### src/rtl/udp_rx_parser_pkg.sv
// Shared Ethernet/IPv4/UDP constants, parser state codes and a ones-complement adder.
// Also intended for a future TX header builder.
package udp_rx_parser_pkg;

  localparam int          ETH_HDR_LEN    = 14;
  localparam int          IP_HDR_LEN     = 20;
  localparam int          UDP_HDR_LEN    = 8;
  localparam logic [15:0] ETHERTYPE_IPV4 = 16'h0800;
  localparam logic [7:0]  IP_PROTO_UDP   = 8'd17;
  localparam logic [47:0] MAC_BCAST      = 48'hFFFF_FFFF_FFFF;

  localparam logic [2:0] ST_IDLE    = 3'd0;
  localparam logic [2:0] ST_ETH_HDR = 3'd1;
  localparam logic [2:0] ST_IP_HDR  = 3'd2;
  localparam logic [2:0] ST_UDP_HDR = 3'd3;
  localparam logic [2:0] ST_PAYLOAD = 3'd4;
  localparam logic [2:0] ST_DRAIN   = 3'd5;
  localparam logic [2:0] ST_DROP    = 3'd6;

  function automatic logic [15:0] oc_add(input logic [15:0] a, input logic [15:0] b);
    logic [16:0] s;
    s = {1'b0, a} + {1'b0, b};
    return s[15:0] + {15'd0, s[16]};
  endfunction

endpackage

### src/rtl/udp_rx_parser_if.sv
// MAC byte stream in, UDP payload bytes and datagram metadata out.
// master = MAC side driving rx_*, slave = parser.
interface udp_rx_parser_if;
  logic [7:0]  rx_data;
  logic        rx_valid;
  logic [7:0]  data_out;
  logic        udp_data_valid;
  logic [31:0] udp_src_ip;
  logic [15:0] udp_src_port;
  logic [15:0] udp_pay_len;
  logic        frame_drop;

  modport master (
    output rx_data, rx_valid,
    input  data_out, udp_data_valid, udp_src_ip, udp_src_port, udp_pay_len, frame_drop
  );

  modport slave (
    input  rx_data, rx_valid,
    output data_out, udp_data_valid, udp_src_ip, udp_src_port, udp_pay_len, frame_drop
  );
endinterface

### src/rtl/udp_rx_parser_ip_csum_acc.sv
// Byte-pair ones-complement accumulator; sum_o reflects completed 16-bit words one cycle
// after the second byte of each pair. No backpressure.
module ip_csum_acc
  import udp_rx_parser_pkg::*;
(
  input  logic        aclk,
  input  logic        aresetn,
  input  logic        clr_i,
  input  logic        byte_en_i,
  input  logic [7:0]  byte_i,
  output logic [15:0] sum_o
);
  logic [15:0] sum_q, sum_d;
  logic [7:0]  hi_q, hi_d;
  logic        odd_q, odd_d;

  always_comb begin
    sum_d = sum_q;
    hi_d  = hi_q;
    odd_d = odd_q;
    if (clr_i) begin
      sum_d = '0;
      hi_d  = '0;
      odd_d = 1'b0;
    end else if (byte_en_i) begin
      if (odd_q) begin
        sum_d = oc_add(sum_q, {hi_q, byte_i});
        odd_d = 1'b0;
      end else begin
        hi_d  = byte_i;
        odd_d = 1'b1;
      end
    end
  end

  always_ff @(posedge aclk or negedge aresetn) begin
    if (!aresetn) begin
      sum_q <= '0;
      hi_q  <= '0;
      odd_q <= 1'b0;
    end else begin
      sum_q <= sum_d;
      hi_q  <= hi_d;
      odd_q <= odd_d;
    end
  end

  assign sum_o = sum_q;
endmodule

### src/rtl/udp_rx_parser.sv
// Ethernet II / IPv4 / UDP receive filter forwarding only the datagram payload.
// Payload out 1 cycle after the rx byte; purely streaming, no backpressure.
module udp_rx_parser
  import udp_rx_parser_pkg::*;
#(
  parameter logic [47:0] LOCAL_MAC  = 48'h02_00_00_00_00_01,
  parameter logic [31:0] LOCAL_IP   = 32'hC0A8_0164,
  parameter logic [15:0] LOCAL_PORT = 16'd5000,
  parameter bit          CHECK_CSUM = 1'b1
) (
  input logic            aclk,
  input logic            aresetn,
  udp_rx_parser_if.slave bus
);
  logic [2:0]  state_q, state_d;
  logic [5:0]  cnt_q, cnt_d;
  logic        ucast_q, ucast_d, bcast_q, bcast_d;
  logic [15:0] tot_len_q, tot_len_d, udp_len_q, udp_len_d, pay_cnt_q, pay_cnt_d;
  logic [31:0] sip_sh_q, sip_sh_d, sip_q, sip_d;
  logic [15:0] sport_sh_q, sport_sh_d, sport_q, sport_d, plen_q, plen_d;
  logic [7:0]  dout_q, dout_d;
  logic        dvld_q, dvld_d, drop_q, drop_d;
  logic        csum_clr, csum_en, bad;
  logic [15:0] csum_sum, ulen;
  logic [7:0]  mac_b, ip_b, port_b;

  // Expected byte of each local address for the current header offset.
  assign mac_b  = 8'(LOCAL_MAC >> (6'd40 - {cnt_q[2:0], 3'b000}));
  assign ip_b   = 8'(LOCAL_IP >> {~cnt_q[1:0], 3'b000});
  assign port_b = 8'(LOCAL_PORT >> {~cnt_q[0], 3'b000});
  assign ulen   = {udp_len_q[7:0], bus.rx_data};

  ip_csum_acc u_csum (
    .aclk      (aclk),
    .aresetn   (aresetn),
    .clr_i     (csum_clr),
    .byte_en_i (csum_en),
    .byte_i    (bus.rx_data),
    .sum_o     (csum_sum)
  );

  always_comb begin
    state_d = state_q;  cnt_d = cnt_q;  ucast_d = ucast_q;  bcast_d = bcast_q;
    tot_len_d = tot_len_q;  udp_len_d = udp_len_q;  pay_cnt_d = pay_cnt_q;
    sip_sh_d = sip_sh_q;  sport_sh_d = sport_sh_q;
    sip_d = sip_q;  sport_d = sport_q;  plen_d = plen_q;
    dout_d = dout_q;  dvld_d = 1'b0;  drop_d = 1'b0;
    csum_clr = 1'b0;  csum_en = 1'b0;  bad = 1'b0;
    case (state_q)
      ST_IDLE: begin
        csum_clr = 1'b1;
        if (bus.rx_valid) begin
          ucast_d = (bus.rx_data == LOCAL_MAC[47:40]);
          bcast_d = (bus.rx_data == MAC_BCAST[47:40]);
          bad     = (bus.rx_data != LOCAL_MAC[47:40]) && (bus.rx_data != MAC_BCAST[47:40]);
          cnt_d   = 6'd1;
          state_d = ST_ETH_HDR;
        end
      end
      ST_ETH_HDR: begin
        if (!bus.rx_valid) begin
          state_d = ST_IDLE;
          drop_d  = 1'b1;
        end else begin
          cnt_d = cnt_q + 6'd1;
          if (cnt_q < 6'd6) begin
            ucast_d = ucast_q && (bus.rx_data == mac_b);
            bcast_d = bcast_q && (bus.rx_data == MAC_BCAST[7:0]);
            bad     = !(ucast_q && (bus.rx_data == mac_b)) &&
                      !(bcast_q && (bus.rx_data == MAC_BCAST[7:0]));
          end else if (cnt_q == 6'd12) begin
            bad = (bus.rx_data != ETHERTYPE_IPV4[15:8]);
          end else if (cnt_q == 6'(ETH_HDR_LEN - 1)) begin
            bad     = (bus.rx_data != ETHERTYPE_IPV4[7:0]);
            cnt_d   = '0;
            state_d = ST_IP_HDR;
          end
        end
      end
      ST_IP_HDR: begin
        if (!bus.rx_valid) begin
          state_d = ST_IDLE;
          drop_d  = 1'b1;
        end else begin
          csum_en = 1'b1;
          cnt_d   = cnt_q + 6'd1;
          case (cnt_q)
            6'd0:                   bad = (bus.rx_data != 8'h45);
            6'd2, 6'd3:             tot_len_d = {tot_len_q[7:0], bus.rx_data};
            6'd6:                   bad = (bus.rx_data[5:0] != 6'd0);  // MF + offset high bits
            6'd7:                   bad = (bus.rx_data != 8'd0);
            6'd9:                   bad = (bus.rx_data != IP_PROTO_UDP);
            6'd12, 6'd13, 6'd14, 6'd15: sip_sh_d = {sip_sh_q[23:0], bus.rx_data};
            6'd16, 6'd17, 6'd18:    bad = (bus.rx_data != ip_b);
            6'(IP_HDR_LEN - 1): begin
              bad     = (bus.rx_data != ip_b);
              cnt_d   = '0;
              state_d = ST_UDP_HDR;
            end
            default: ;
          endcase
        end
      end
      ST_UDP_HDR: begin
        if (!bus.rx_valid) begin
          state_d = ST_IDLE;
          drop_d  = 1'b1;
        end else begin
          cnt_d = cnt_q + 6'd1;
          case (cnt_q)
            // Accumulator holds the full IP header sum one byte after the header ends.
            6'd0: begin
              sport_sh_d = {sport_sh_q[7:0], bus.rx_data};
              bad        = CHECK_CSUM && (csum_sum != 16'hFFFF);
            end
            6'd1:       sport_sh_d = {sport_sh_q[7:0], bus.rx_data};
            6'd2, 6'd3: bad = (bus.rx_data != port_b);
            6'd4:       udp_len_d = ulen;
            6'd5: begin
              udp_len_d = ulen;
              bad = (ulen < 16'(UDP_HDR_LEN)) || (({1'b0, ulen} + 17'(IP_HDR_LEN)) > {1'b0, tot_len_q});
            end
            6'(UDP_HDR_LEN - 1): begin
              sip_d     = sip_sh_q;
              sport_d   = sport_sh_q;
              plen_d    = udp_len_q - 16'(UDP_HDR_LEN);
              pay_cnt_d = udp_len_q - 16'(UDP_HDR_LEN);
              state_d   = (udp_len_q == 16'(UDP_HDR_LEN)) ? ST_DRAIN : ST_PAYLOAD;
            end
            default: ;
          endcase
        end
      end
      ST_PAYLOAD: begin
        if (bus.rx_valid) begin
          dout_d    = bus.rx_data;
          dvld_d    = 1'b1;
          pay_cnt_d = pay_cnt_q - 16'd1;
          if (pay_cnt_q == 16'd1) state_d = ST_DRAIN;
        end else begin
          state_d = ST_IDLE;
          drop_d  = 1'b1;
        end
      end
      ST_DRAIN, ST_DROP: begin
        if (!bus.rx_valid) state_d = ST_IDLE;
      end
      default: state_d = ST_IDLE;
    endcase
    // The 42-byte header guarantees the inter-datagram strobe gap, so IDLE never stalls.
    if (bad) begin
      state_d = ST_DROP;
      drop_d  = 1'b1;
    end
  end

  always_ff @(posedge aclk or negedge aresetn) begin
    if (!aresetn) begin
      state_q <= ST_IDLE;  cnt_q <= '0;  ucast_q <= 1'b0;  bcast_q <= 1'b0;
      tot_len_q <= '0;  udp_len_q <= '0;  pay_cnt_q <= '0;
      sip_sh_q <= '0;  sport_sh_q <= '0;  sip_q <= '0;  sport_q <= '0;  plen_q <= '0;
      dout_q <= '0;  dvld_q <= 1'b0;  drop_q <= 1'b0;
    end else begin
      state_q <= state_d;  cnt_q <= cnt_d;  ucast_q <= ucast_d;  bcast_q <= bcast_d;
      tot_len_q <= tot_len_d;  udp_len_q <= udp_len_d;  pay_cnt_q <= pay_cnt_d;
      sip_sh_q <= sip_sh_d;  sport_sh_q <= sport_sh_d;  sip_q <= sip_d;  sport_q <= sport_d;
      plen_q <= plen_d;  dout_q <= dout_d;  dvld_q <= dvld_d;  drop_q <= drop_d;
    end
  end

  assign bus.data_out       = dout_q;
  assign bus.udp_data_valid = dvld_q;
  assign bus.udp_src_ip     = sip_q;
  assign bus.udp_src_port   = sport_q;
  assign bus.udp_pay_len    = plen_q;
  assign bus.frame_drop     = drop_q;
endmodule
### src/flat_wrapper.sv
// flat-port wrapper written by rule: the top's interface ports become plain ports
module udp_rx_parser_flat import udp_rx_parser_pkg::*;
#(
  parameter logic [47:0] LOCAL_MAC  = 48'h02_00_00_00_00_01,
  parameter logic [31:0] LOCAL_IP   = 32'hC0A8_0164,
  parameter logic [15:0] LOCAL_PORT = 16'd5000,
  parameter bit          CHECK_CSUM = 1'b1
)
  (aclk, aresetn, bus_rx_data, bus_rx_valid, bus_data_out, bus_udp_data_valid, bus_udp_src_ip, bus_udp_src_port, bus_udp_pay_len, bus_frame_drop);
  udp_rx_parser_if bus_i ();
  input logic aclk;
  input logic aresetn;
  input wire logic [$bits(bus_i.rx_data)-1:0] bus_rx_data;
  input wire logic [$bits(bus_i.rx_valid)-1:0] bus_rx_valid;
  output wire logic [$bits(bus_i.data_out)-1:0] bus_data_out;
  output wire logic [$bits(bus_i.udp_data_valid)-1:0] bus_udp_data_valid;
  output wire logic [$bits(bus_i.udp_src_ip)-1:0] bus_udp_src_ip;
  output wire logic [$bits(bus_i.udp_src_port)-1:0] bus_udp_src_port;
  output wire logic [$bits(bus_i.udp_pay_len)-1:0] bus_udp_pay_len;
  output wire logic [$bits(bus_i.frame_drop)-1:0] bus_frame_drop;
  assign bus_i.rx_data = bus_rx_data;
  assign bus_i.rx_valid = bus_rx_valid;
  assign bus_data_out = bus_i.data_out;
  assign bus_udp_data_valid = bus_i.udp_data_valid;
  assign bus_udp_src_ip = bus_i.udp_src_ip;
  assign bus_udp_src_port = bus_i.udp_src_port;
  assign bus_udp_pay_len = bus_i.udp_pay_len;
  assign bus_frame_drop = bus_i.frame_drop;
  udp_rx_parser #(.LOCAL_MAC(LOCAL_MAC), .LOCAL_IP(LOCAL_IP), .LOCAL_PORT(LOCAL_PORT), .CHECK_CSUM(CHECK_CSUM)) u_core (.aclk(aclk), .aresetn(aresetn), .bus(bus_i));
endmodule
### config.mk
export PLATFORM = ihp-sg13g2
export DESIGN_NAME = udp_rx_parser_flat
export DESIGN_NICKNAME = d
export VERILOG_FILES = /design/src/rtl/udp_rx_parser_pkg.sv /design/src/rtl/udp_rx_parser_if.sv /design/src/rtl/udp_rx_parser_ip_csum_acc.sv /design/src/rtl/udp_rx_parser.sv /design/src/flat_wrapper.sv
export SDC_FILE = /design/constraint.sdc
export NUM_CORES = 1
export LEC_CHECK = 0
export ABC_AREA = 1
export BUFFER_PORTS_ARGS = -buffer_cell sg13g2_buf_2
export CAP_MARGIN = 10
export CORE_UTILIZATION = 40
export CTS_CLUSTER_SIZE = 6
export DETAILED_ROUTE_END_ITERATION = 8
export PLACE_DENSITY = 0.66
export REMOVE_ABC_BUFFERS = 1
export SLEW_MARGIN = 20
export SYNTH_ARGS = -nofsm -noshare
export SYNTH_HDL_FRONTEND = slang
export SYNTH_SLANG_ARGS = --single-unit
### constraint.sdc
create_clock -name aclk -period 3.6 [get_ports aclk]
set_input_delay 0 -clock aclk [delete_from_list [all_inputs] [get_ports aclk]]
set_output_delay 0 -clock aclk [all_outputs]
set_load 0.01 [all_outputs]
=== After elaboration in Yosys (flattened, before gate mapping) ===
Index checks and enable logic that the tools add are counted.

* Bits of input ports: 11
* Logic and storage cells: 181
* Output and inout port bits: 74
* Flip-flop bits (word level): 206

* Reduce and logical (&&, ||, !) cells: 35
* Add/sub/neg operators: 7
* Bitwise gates (word level): 2
* Shifts and indexed selects: 3
* Order comparisons: 3
* Equality and inequality tests: 51
* Mux-type cells: 62

{| class="wikitable"
|+ Operator list
! cell !! count
|-
| 16-bit 2-to-1 mux || 6
|-
| 6-bit 2-to-1 mux || 8
|-
| 42-bit by 6-bit right shift with 8-bit output, first input constant || 1
|-
| 3-bit 2-to-1 mux || 13
|-
| 16-bit case mux with 2 select lines || 1
|-
| 32-bit by 5-bit right shift with 8-bit output, first input constant || 1
|-
| 6-bit by 4-bit equality test with 1-bit output, second input constant || 5
|-
| 6-bit by 3-bit equality test with 1-bit output, second input constant || 4
|-
| 6-bit by 5-bit equality test with 1-bit output, second input constant || 4
|-
| 1-bit 2-to-1 mux || 24
|-
| 8-bit 2-to-1 mux || 3
|-
| 6-bit case mux with 4 select lines || 1
|-
| 3-bit case mux with 6 select lines || 1
|-
| 16-bit by 16-bit adder with 17-bit output || 1
|-
| 16-bit by 5-bit adder with 17-bit output, second input constant || 1
|-
| 17-bit by 16-bit > comparator with 1-bit output || 1
|-
| 16-bit by 1-bit adder with 16-bit output || 1
|-
| 16-bit by 1-bit equality test with 1-bit output, second input constant || 1
|-
| 16-bit by 4-bit equality test with 1-bit output, second input constant || 1
|-
| 16-bit by 4-bit < comparator with 1-bit output, second input constant || 1
|-
| 16-bit != test, second input constant || 1
|-
| 4-bit by 2-bit != test with 1-bit output, second input constant || 4
|-
| 8-bit != test || 2
|-
| 16-bit by 1-bit subtractor with 16-bit output, second input constant || 1
|-
| 44 further kinds || 76
|}

=== Logic depth before layout (Yosys ltp) ===
Gate-level depths: netlist of the first run.

* Word-level depth: 11
* Depth in mapped cells: 30
* Gate-level depth less buffers: 28

=== Hierarchy ===
From an unflattened synthesis of the first run, not the netlist that was laid out.

* Cell total of the unflattened synthesis: 1263
* Area total of the unflattened synthesis: 19179.5 sq um

{| class="wikitable"
|+ Modules (own cells, without submodules)
! module !! area each (sq um) !! cells each !! instances !! sequential area each (sq um)
|-
| udp_rx_parser || 15942.6 || 1001 || 1 || 8867.0
|-
| ip_csum_acc || 3236.9 || 262 || 1 || 1224.7
|}

=== Least setup slack after synthesis of the first run ===
OpenSTA, ideal clock, no wires.

* Path type: flip-flop to flip-flop
* From: reg u_core.u_csum.sum_q[0] (netlist: u_core.u_csum.sum_o[0])
* To: reg u_core.u_csum.sum_q[15] (netlist: u_core.u_csum.sum_o[15])
* Stages on the path, launching flop included: 30
* Library setup time: 117 ps
* Slack: 1130 ps
* Required time: 3483 ps
* Period minus slack after synthesis: 2470 ps
* Arrival: 2353 ps
* Path buffers: 1
* Cell sequence: dfrbpq_1 nand2_2 o21ai_1 nand2_2 nand2_2 nand2_2 nand2_2 nand2_2 nand2_2 nand3_1 nand2_2 nand3_1 nand2_2 nand2_2 nand2_2 nand2_2 nand2_2 nand2_2 nand2_2 nand4_1 buf_4 nor3_2 nand4_1 nor3_2 nand3_1 nor3_2 nand3_1 nand2_1 nand2_2 nand2_2

* Word-level cells in the longest chain between the ends: 5

{| class="wikitable"
|+ Ends and longest elaborated chain
! element !! line !! text
|-
| start: declaration || udp_rx_parser_ip_csum_acc.sv:13 || <nowiki>logic [15:0] sum_q, sum_d;</nowiki>
|-
| start signal: assignment || udp_rx_parser_ip_csum_acc.sv:42 || <nowiki>sum_q <= sum_d;</nowiki>
|-
| 16-bit by 16-bit adder with 17-bit output || udp_rx_parser_pkg.sv:22 || <nowiki>s = {1'b0, a} + {1'b0, b};</nowiki>
|-
| 16-bit by 1-bit adder with 16-bit output || udp_rx_parser_pkg.sv:23 || <nowiki>return s[15:0] + {15'd0, s[16]};</nowiki>
|-
| 16-bit 2-to-1 mux || udp_rx_parser_ip_csum_acc.sv:26 || <nowiki>if (odd_q) begin</nowiki>
|-
| 16-bit 2-to-1 mux || udp_rx_parser_ip_csum_acc.sv:25 || <nowiki>end else if (byte_en_i) begin</nowiki>
|-
| 16-bit 2-to-1 mux || udp_rx_parser_ip_csum_acc.sv:21 || <nowiki>if (clr_i) begin</nowiki>
|}

Every way passes these cells. The select of a mux whose other input is x is not followed.
A chain may end at the register's enable or synchronous reset.

=== Worst setup path after layout of the first run ===
Ends and elaborated chain as after synthesis.

==> results of run 1 <==
how the worst min path moves through the flow:
stage | from | end | slack [ps] | cells past startpoint
2_1_floorplan | aresetn | u_core.bcast_q$_DFFE_PN0P_ | 100 | 0
3_3_place_gp | bus_rx_data[3] | u_core.u_csum.hi_q[3]$_DFFE_PN0P_ | 240 | 3
3_5_place_dp | u_core.bus.frame_drop$_DFF_PN0_ | bus_frame_drop | 240 | 1
4_1_cts | bus_rx_data[0] | u_core.u_csum.sum_o[1]$_DFFE_PN0P_ | 70 | 6
5_1_grt | bus_rx_data[0] | u_core.u_csum.sum_o[1]$_DFFE_PN0P_ | 90 | 6
6_report | bus_rx_data[0] | u_core.u_csum.sum_o[1]$_DFFE_PN0P_ | 120 | 6
where the power goes:
part,switching (mW),internal [mW],total (mW)
Clock,0.784,1.79,2.58
Sequential,0.312,3.95,4.27
Combinational,1.20,0.704,1.91
Total,2.30,6.45,8.75
layer usage:
layer,up-vias,track usage
Metal4,0,0.0004121
Metal5,-,0
Metal2,3882,0.1742
Metal1,4501,-
Metal3,143,0.1223
layout make-up:
cell class / instances / area [um^2] / area share
clock buffers: 49 / 2027 / 0.09260
clock inverters: 1 / 10.89 / 0.0004974
inverters: 147 / 802.0 / 0.03664
multi-input cells: 810 / 7357 / 0.3362
flip-flops and latches: 206 / 10090 / 0.4611
repair buffers: 189 / 1597 / 0.07296
flip-flops by register name, summed over array words and instances (netlist names):
| register | flops |
|---|---|
| u_core.bus.udp_src_ip | 32 |
| u_core.sip_sh_q | 32 |
| u_core.bus.udp_pay_len | 16 |
| u_core.bus.udp_src_port | 16 |
| u_core.pay_cnt_q | 16 |
| u_core.sport_sh_q | 16 |
| u_core.tot_len_q | 16 |
| u_core.u_csum.sum_o | 16 |
| u_core.udp_len_q | 16 |
| u_core.bus.data_out | 8 |
| u_core.u_csum.hi_q | 8 |
| u_core.cnt_q | 6 |
| u_core.state_q | 3 |
| u_core.bcast_q | 1 |
| u_core.bus.frame_drop | 1 |
| u_core.bus.udp_data_valid | 1 |
| u_core.u_csum.odd_q | 1 |
| u_core.ucast_q | 1 |
worst reg2reg max path, delay by kind of cell (launching register included):
kind            cells  stage delay (ps)
simple gates       27             2430
compound gates      1              160
flops               1              220
layout by cell type, fill, tap and decap left out, types with 8 or more instances in the layout:
cell / n
a21oi_1: 54
a22oi_1: 15
buf_1: 97
buf_16: 40
buf_2: 84
buf_8: 9
dfrbpq_1: 206
dlygate4sd3_1: 8
inv_1: 146
mux2_1: 23
nand2_1: 227
nand2_2: 17
nand2b_1: 12
nand3_1: 36
nand4_1: 14
nor2_1: 119
nor2b_1: 9
nor3_1: 23
nor4_1: 13
o21ai_1: 183
xnor2_1: 31
xor2_1: 13
metrics by stage:
stage	worst slack (ps)	util
2_1_floorplan	613.7	-
3_3_place_gp	747.6	0.4312
3_5_place_dp	684.3	0.4312
4_1_cts	676.0	0.4787
5_1_grt	333.1	0.4787
6_report	665.4	0.4787
kinds of logic (layout without fill, tap and decap cells):
kind of cell    after synthesis  after routing
compound gates              260            260
flops                       206            206
simple gates                483            483
buf+inv                     204            386
xor+xnor                     44             44
mux                          23             23
what timing repair did:
| item | in CTS | in global routing |
|---|---|---|
| setup buffers | 0 | 0 |
| hold endpoints to repair | 10 | 0 |
| hold buffers | 8 | 0 |
==> results.md, run 1 <==
* CTS tree: done
* Largest family of logic cells by synthesized area: simple AND/OR/NAND/NOR gates
* Synth area leader: dfrbpq_1
* Via/cell ratio at 6.081
* Post-cts resize count at 0
* Number of global-route vias before repair at 8821
* Worst slew margin at 0.8329
* Seq/Total Area, Yosys at 0.5381
* Clock buffer depth at 3
* Metal2 wire length at 17980 um
* Drt drc at 0
* Num Clock Sinks at 206
* WHS at 117.9 ps
* Leak pwr at 1619 nW
* XOR/XNOR Fraction of Synth Area at 0.03405
* Period minus WS final at 2935 ps
* Setup slack, reg-to-reg at 670 ps
* Worst Tran Pin Value at 419.0 ps
* Pwr Density at 399.6 mW/mm^2
* Slowest stage delay, CP at 250 ps
* Final WL at 34910 um
* Critical Path Start Type: flip-flop
* Crit path capture: u_core.u_csum.sum_o[15]$_DFFE_PN0P_
* CTS H-tree depth at 3
* Layout cell share with drive strength beyond 1 at 0.1113
* Mapped Avg Cell Area at 15.37 um^2
* I/O pin cnt at 85
* Worst endpoint required time at 3790 ps
* Yosys cell types at 29
* Cell Area, Placed at 0.01972 mm^2
* RSZ-0062 raised after global routing: false
* Total power at 8.746 mW
* Metal4 WL at 757 um
* Most Frequent Cell on Critical Path: nand2_2
* Fmax at 340.8 MHz
* VDD IR max at 10170 uV
* Non-filler cells, final at 1402
* Fin Setup TNS at 0 ps
* Critical path startpoint: u_core.u_csum.sum_o[0]$_DFFE_PN0P_
* Post-route ant nets at 0
* Final setup viols at 0
* Filler cells at 2686
* Largest net degree at the start of global routing at 9
* Post-synth top area share at 0.5381
* Ranking of synthesized cells by area: dfrbpq_1 (54%), o21ai_1 (8.9%), nand2_1 (8.8%), nor2_1 (4.6%), inv_1 (4.2%)
* Clock Latency Late Sink at 310 ps
* Initial antenna violation count at 0
* Diode count at 0
* Synthesized flop and latch total at 206
* Final hold viol count at 0
* Fraction of the mapped netlist area in simple logic gates at 0.2067
* Final period util at 0.8152
* Max-fanout violation count at 0
* Site Rows at 56
* DRT Pass-1 Iters at 4
* Path depth of the worst reg2reg path at 28
* WL/cell at 24.90 um
* Total GRT Usage at 0.07304
* Overflow after GRT at 0
* Mux share of post-synthesis cell area at 0.02225
* WL Metal3 at 16170 um
* Initial Utilization at 0.4102
* Complex-gate fraction of the synthesized area at 0.1292
* WS Path Type: reg2reg
* Tapcell count at 0
* Vias at 8526
* Main flop type after synthesis: dfrbpq_1
* Crit path arrival time at 3130 ps
* DPL Wire Length at 26180 um
* CTS Buf Count at 44
* Die Ht at 251.5 um
* Status: finished clean
* Routability cong. at 0.4715
* Core area at 0.04572 mm^2
* Mapped Cells at 1220
* Area Overhead vs Synth at 16.69%
* Global-route wire length before repair at 55610 um
* CP delay by family, top: simple AND/OR/NAND/NOR gates
* Hold crit path type: in2reg
* CP Capture Type: flip-flop
* FF-to-FF Start: u_core.u_csum.sum_o[0]$_DFFE_PN0P_
* YS warnings at 1
* Most frequent cell after synthesis: nand2_1
* PortBufs at 84
* Die Area at 0.06327 mm^2
* DRT iter0 DRCs at 430
* Final #Nets at 1409
* Slowest library cell on the worst path: nand4_1
* Worst-path fanout max at 5
* Synth top cells by count: nand2_1 (227), dfrbpq_1 (206), o21ai_1 (183)
* CP Depth at 28
* Synthesized cell area at 0.01876 mm^2
* Critical R2R Capture: u_core.u_csum.sum_o[15]$_DFFE_PN0P_
* Fin area at 0.02189 mm^2
* Worst path bufs/invs at 0
* DR top layer: Metal4
* Max-slew violations at 0
* Clk root buf: buf_8
* Cells after DPL at 1344
* Fin Clk Skew at 12.60 ps
* Max-cap check violation count at 0
* Width of the die at 251.5 um
* Clk slew on worst S/H paths at 30 ps
Power figures use the tool's default switching activity.
==> inputs of run 2 (changes only) <==
Settings changed: PLACE_DENSITY 0.66 to 0.69.
Clock period 3.6 ns to 2.5 ns, I/O delays scaled along.
==> run 2 against run 1 <==
Net effect: the flow now finishes with violations (negative setup slack); cell area rose by 1.7%; worst hold slack worse by 21 ps; register-to-register slack got worse by 720 ps; fmax increased by 15%; sequential share of layout area fell by 0.74 points; critical path depth shrank 2; via count increased by 3.2%; clock skew fell by 5.5 ps; critical path type unchanged; largest power group unchanged.
==> results.md, run 2 (synthesized netlist as in run 1, its figures left out) <==
* Status: finished with violations (was finished clean)
* Violated checks: negative setup slack
* Fin Setup TNS at -69.80 ps (was 0 ps)
* Clock Latency Late Sink at 300 ps (was 310 ps)
* Sw Pwr at 3.313 mW (was 2.296 mW)
* VDD IR max at 8459 uV (was 10170 uV)
* Site Rows at 56 (unchanged)
* Max-fanout violation count at 0 (unchanged)
* Final period util at 1.021 (was 0.8152)
* WL/cell at 24.64 um (was 24.90 um)
* Metal2 wire length at 18260 um (was 17980 um)
* Cell Area, Placed at 0.01980 mm^2 (was 0.01972 mm^2)
* Max-cap check violation count at 0 (unchanged)
* Worst slew margin at 0.8575 (was 0.8329)
* Via/cell ratio at 6.092 (was 6.081)
* Pwr Density at 567.8 mW/mm^2 (was 399.6 mW/mm^2)
* DRT Pass-1 Iters at 5 (was 4)
* Final #Nets at 1451 (was 1409)
* CTS H-tree depth at 3 (unchanged)
* Layout cell share with drive strength beyond 1 at 0.1219 (was 0.1113)
* Final hold viol count at 0 (unchanged)
* Part of the power in combinational logic at 0.221 (was 0.218)
* Clk root buf: buf_8 (unchanged)
* WS Path Type: reg2reg (unchanged)
* Hold crit path type: in2reg (unchanged)
* Max-slew violations at 0 (unchanged)
* Number of global-route vias before repair at 8613 (was 8821)
* Non-filler cells, final at 1444 (was 1402)
* Commonest non-fill, non-tap cells in the layout: nand2_1 (223), dfrbpq_1 (203), o21ai_1 (183) (was nand2_1 (227), dfrbpq_1 (206), o21ai_1 (183))
* Final Util at 0.4867 (was 0.4787)
* Total power at 12.64 mW (was 8.746 mW)
* CTS tree: done (unchanged)
* Drt drc at 0 (unchanged)
* Metal4 WL at 1140 um (was 757 um)
* Total GRT Usage at 0.07263 (was 0.07304)
* Num Clock Sinks at 206 (unchanged)
* Internal at 9.321 mW (was 6.448 mW)
* Final setup viols at 3 (was 0)
* Clock group share of total power at 0.292 (was 0.294)
* Fmax at 391.9 MHz (was 340.8 MHz)
* Net Sw Frac at 0.2622 (was 0.2626)
* DPL Wire Length at 26380 um (was 26180 um)
* Initial antenna violation count at 0 (unchanged)
* Routability cong. at 0.4810 (was 0.4715)
* Fin area at 0.02225 mm^2 (was 0.02189 mm^2)
* Reg power frac at 0.487 (was 0.488)
* Die Ht at 251.5 um (unchanged)
* WHS at 96.99 ps (was 117.9 ps)
* Worst Tran Pin Value at 357.2 ps (was 419.0 ps)
* Final WL at 35590 um (was 34910 um)
* DRT iter0 DRCs at 446 (was 430)
* Global-route wire length before repair at 55080 um (was 55610 um)
* Slowest stage delay, CP at 190 ps (was 250 ps)
* Worst-path fanout max at 2 (was 5)
* Clk slew on worst S/H paths at 20 ps (was 30 ps)
* Period minus WS final at 2552 ps (was 2935 ps)
* Core area at 0.04572 mm^2 (unchanged)
* PortBufs at 84 (unchanged)
* Tapcell count at 0 (unchanged)
* Final worst slack at -51.68 ps (was 665.4 ps)
* Critical Path Start Type: flip-flop (unchanged)
* CP Capture Type: flip-flop (unchanged)
* Diode count at 0 (unchanged)
* Largest net degree at the start of global routing at 9 (unchanged)
* Cells after DPL at 1354 (was 1344)
* Leak pwr at 1610 nW (was 1619 nW)
* Vias at 8797 (was 8526)
* RSZ-0062 raised after global routing: true (was false)
* Crit path arrival time at 2720 ps (was 3130 ps)
* CTS Buf Count at 44 (unchanged)
* Die Area at 0.06327 mm^2 (unchanged)
* Filler cells at 2599 (was 2686)
* Initial Utilization at 0.4102 (unchanged)
* Post-route ant nets at 0 (unchanged)
* WL Metal3 at 16150 um (was 16170 um)
* Overflow after GRT at 0 (unchanged)
* Post-Place Worst Slack at 25.94 ps (was 684.3 ps)
* I/O pin cnt at 85 (unchanged)
* Fin Clk Skew at 7.114 ps (was 12.60 ps)
* Width of the die at 251.5 um (unchanged)
* Worst endpoint required time at 2670 ps (was 3790 ps)
* Commonest non-fill, non-tap cell in the layout: nand2_1 (unchanged)
* Slowest library cell on the worst path: dfrbpq_2 (was nand4_1)
* Area Overhead vs Synth at 18.65% (was 16.69%)
* Clock buffer depth at 3 (unchanged)
* Most Frequent Cell on Critical Path: buf_1 (was nand2_2)
## run 2: layout make-up
class / instances / area (um^2) / area share
Sequential cell: 206 / 10100 / 0.4537
Multi-Input combinational cell: 810 / 7397 / 0.3324
Clock buffer: 49 / 2027 / 0.09107
Timing Repair Buffer: 231 / 1918 / 0.08618
Inverter: 147 / 803.8 / 0.03612
Clock inverter: 1 / 10.89 / 0.0004892
## run 2: path summary, 6_finish.rpt
path	slack, ps	startpoint	cells after the start	end
worst max-delay path	-50	u_core.u_csum.sum_o[0]$_DFFE_PN0P_	26	u_core.u_csum.sum_o[12]$_DFFE_PN0P_
worst min-delay path	100	bus_rx_data[0]	4	u_core.u_csum.hi_q[0]$_DFFE_PN0P_
worst max register to register	-50	u_core.u_csum.sum_o[0]$_DFFE_PN0P_	26	u_core.u_csum.sum_o[12]$_DFFE_PN0P_
worst min register to register	290	u_core.sip_sh_q[12]$_DFFE_PN0P_	2	u_core.sip_sh_q[12]$_DFFE_PN0P_
max in group asynchronous	1730	aresetn	4	u_core.bus.udp_src_ip[7]$_DFFE_PN0P_
min in group asynchronous	150	aresetn	2	u_core.udp_len_q[6]$_DFFE_PN0P_
## run 2: critical path, delay by kind of cell, from the launching register on
| kind | cells | cell delay (ps) |
|---|---|---|
| AND/OR/NAND/NOR | 9 | 1070 |
| buffers and inverters | 15 | 1020 |
| flip-flops | 1 | 190 |
| XOR/XNOR | 1 | 100 |
| AO/OA/AOI/OAI | 1 | 50 |
## run 2: repair_timing
| action | in CTS | in global routing |
|---|---|---|
| resized for setup | 0 | 19 |
| endpoints found under the hold margin | 8 | 0 |
| hold buffers | 7 | 0 |
| setup buffers | 0 | 33 |
| endpoints found under the setup margin | 0 | 9 |
## run 2: per-layer routing
metal / up-vias / part of all wire / track usage
Metal3: 202 / 0.45 / 0.1196
Metal2: 4009 / 0.51 / 0.1757
Metal1: 4584 / - / -
Metal4: 2 / 0.032 / 0.0003434
Metal5: - / 0.00096 / 0
## run 2: power groups by stage
stage | sequential [mW] | clock (mW) | combinational (mW)
4_1_cts | 6.15 | 3.73 | 2.74
6_report | 6.15 | 3.69 | 2.80
2_1_floorplan | 6.06 | 0 | 1.89
3_3_place_gp | 6.18 | 0 | 2.66
3_5_place_dp | 6.19 | 0 | 2.72
5_1_grt | 6.23 | 3.85 | 3.15
==> inputs of run 3 (changes only) <==
Settings changed: CELL_PAD_IN_SITES_DETAIL_PLACEMENT from default to 0, CELL_PAD_IN_SITES_GLOBAL_PLACEMENT from default to 1, GPL_TIMING_DRIVEN from default to 0, PLACE_DENSITY 0.69 to 0.78.
Clock period 2.5 ns to 3.25 ns, I/O delays scaled along.
==> run 3 against run 2 <==
Net effect: the flow now finishes without violations; routed wire length up 4.2%; total power shrank 23%; clock power decreased by 23%; sequential cell count unchanged; largest power group unchanged; highest routed layer unchanged.
==> results.md, run 3 (synthesized netlist as in run 1, its figures left out) <==
* Status: finished clean (was finished with violations)
* Clock Latency Late Sink at 300 ps (about the same)
* Site Rows at 56 (unchanged)
* CTS tree: done (unchanged)
* Filler cells at 2682 (was 2599)
* CP Capture Type: flip-flop (unchanged)
* Final Util at 0.4808 (was 0.4867)
* Clk root buf: buf_8 (unchanged)
* Max-fanout violation count at 0 (unchanged)
* Most Frequent Cell on Critical Path: nand2_2 (was buf_1)
* Period minus WS final at 2977 ps (was 2552 ps)
* Die Area at 0.06327 mm^2 (unchanged)
* Leak pwr at 1610 nW (about the same)
* Worst endpoint required time at 3440 ps (was 2670 ps)
* WS Path Type: reg2reg (unchanged)
* Largest net degree at the start of global routing at 9 (unchanged)
* Clk slew on worst S/H paths at 20 ps (about the same)
* Overflow after GRT at 0 (unchanged)
* CTS H-tree depth at 3 (unchanged)
* Post-Place Worst Slack at 48.61 ps (was 25.94 ps)
* Die Ht at 251.5 um (unchanged)
* Final period util at 0.9159 (was 1.021)
* Area Overhead vs Synth at 17.22% (was 18.65%)
* CP delay by family, top: simple AND/OR/NAND/NOR gates (unchanged)
* Via/cell ratio at 6.108 (was 6.092)
* FF-to-FF Start: u_core.u_csum.sum_o[0]$_DFFE_PN0P_ (unchanged)
* WL/cell at 26.17 um (was 24.64 um)
* Initial antenna violation count at 0 (unchanged)
* Final WL at 37090 um (was 35590 um)
* Num Clock Sinks at 206 (unchanged)
* Slowest stage delay, CP at 240 ps (was 190 ps)
* Hold Crit Start: bus_rx_data[6] (was bus_rx_data[0])
* Commonest non-fill, non-tap cells in the layout: nand2_1 (227), dfrbpq_1 (206), o21ai_1 (183) (was nand2_1 (223), dfrbpq_1 (203), o21ai_1 (183))
* Non-filler cells, final at 1417 (was 1444)
* Hold crit path type: in2reg (unchanged)
* Post-route ant nets at 0 (unchanged)
* Global-route wire length before repair at 58790 um (was 55080 um)
* Commonest non-fill, non-tap cell in the layout: nand2_1 (unchanged)
* Routability cong. at 0.4597 (was 0.4810)
* Pwr Density at 440.8 mW/mm^2 (was 567.8 mW/mm^2)
* Slowest library cell on the worst path: dfrbpq_1 (was dfrbpq_2)
* CTS Buf Count at 44 (unchanged)
* Worst path bufs/invs at 2 (was 15)
* DRT Pass-1 Iters at 4 (was 5)
* DRT iter0 DRCs at 462 (was 446)
* Max-cap check violation count at 0 (unchanged)
* Worst-path fanout max at 4 (was 2)
* Layout cell share with drive strength beyond 1 at 0.1115 (was 0.1219)
* Diode count at 0 (unchanged)
* Vias at 8655 (was 8797)
* Total GRT Usage at 0.07804 (was 0.07263)
* VDD IR max at 10810 uV (was 8459 uV)
* Initial Utilization at 0.4102 (unchanged)
* Drt drc at 0 (unchanged)
* RSZ-0062 raised after global routing: false (was true)
* Number of global-route vias before repair at 8975 (was 8613)
* WHS at 126.4 ps (was 96.99 ps)
* Final #Nets at 1424 (was 1451)
* Worst Tran Pin Value at 360.8 ps (was 357.2 ps)
* Critical path startpoint: u_core.u_csum.sum_o[0]$_DFFE_PN0P_ (unchanged)
* Tapcell count at 0 (unchanged)
* Critical Path Start Type: flip-flop (unchanged)
* PortBufs at 84 (unchanged)
* Max-slew violations at 0 (unchanged)
* Final setup viols at 0 (was 3)
* Fin Clk Skew at 8.509 ps (was 7.114 ps)
* Worst slew margin at 0.8561 (was 0.8575)
* Crit path arrival time at 3160 ps (was 2720 ps)
* Cells after DPL at 1357 (was 1354)
* Fin Setup TNS at 0 ps (was -69.80 ps)
* Final worst slack at 273.4 ps (was -51.68 ps)
* Core area at 0.04572 mm^2 (unchanged)
* I/O pin cnt at 85 (unchanged)
* Final hold viol count at 0 (unchanged)
* Width of the die at 251.5 um (unchanged)
* DPL Wire Length at 27870 um (was 26380 um)
* Clock buffer depth at 3 (unchanged)
* Fmax at 336.0 MHz (was 391.9 MHz)
-- run 3: cell count changes in the layout (fill, tap and decap cells not counted), moves of 4 or more --
| cell | change |
|---|---|
| nor2_2 | -7 |
| nand2_1 | +4 |
| buf_1 | -23 |
| nand2_2 | -4 |
| nor2_1 | +7 |
-- run 3: cell type report --
class | count | area (um^2) | share of cell area
Sequential cell | 206 | 10090 | 0.4590
Multi-Input combinational cell | 810 | 7357 | 0.3347
Clock buffer | 49 | 2027 | 0.09218
Timing Repair Buffer | 204 | 1696 | 0.07716
Inverter | 147 | 802.0 | 0.03648
Clock inverter | 1 | 10.89 | 0.0004952
-- run 3: through the flow --
stage | power [mW] | area [um^2]
3_3_place_gp | 6.766 | 19010
2_1_floorplan | 6.113 | 18250
3_5_place_dp | 6.859 | 19810
4_1_cts | 9.722 | 21950
5_1_grt | 10.17 | 21990
6_report | 9.690 | 21990
-- run 3: what timing repair did --
action | CTS | global route
setup buffers | 0 | 4
hold buffers | 6 | 0
gates resized for setup | 0 | 0
endpoints found under the setup margin | 0 | 4
endpoints found under the hold margin | 7 | 0
-- run 3: worst paths after layout --
kind / to / slack (ps) / cells past startpoint
min: u_core.u_csum.hi_q[6]$_DFFE_PN0P_ / 130 / 4
max in group asynchronous: u_core.bus.udp_src_port[4]$_DFFE_PN0P_ / 2160 / 6
max reg2reg: u_core.u_csum.sum_o[15]$_DFFE_PN0P_ / 270 / 30
min in group asynchronous: u_core.u_csum.sum_o[8]$_DFFE_PN0P_ / 290 / 3
min reg2reg: u_core.bus.udp_src_ip[17]$_DFFE_PN0P_ / 290 / 2
max: u_core.u_csum.sum_o[15]$_DFFE_PN0P_ / 270 / 30
-- run 3: worst min-delay path: cells and delay by family --
family / cells / cell delay, ps
buffers and inverters: 2 / 260
AND/OR/NAND/NOR: 1 / 80
AO/OA/AOI/OAI: 1 / 50
-- run 3: power breakdown --
group / total, mW / internal [mW] / switching (mW)
sequential: 4.72 / 4.38 / 0.338
clock: 2.85 / 1.98 / 0.865
combinational: 2.12 / 0.785 / 1.34
total: 9.69 / 7.15 / 2.54
-- run 3: routing by layer --
metal   part of all wire  track usage  up-vias  wire length [um]
Metal4             0.022     0.001168        3               825
Metal5            0.0017            0        -                63
Metal1                 -            -     4541                 -
Metal3              0.45       0.1267      127             16670
Metal2              0.53       0.1904     3984             19520
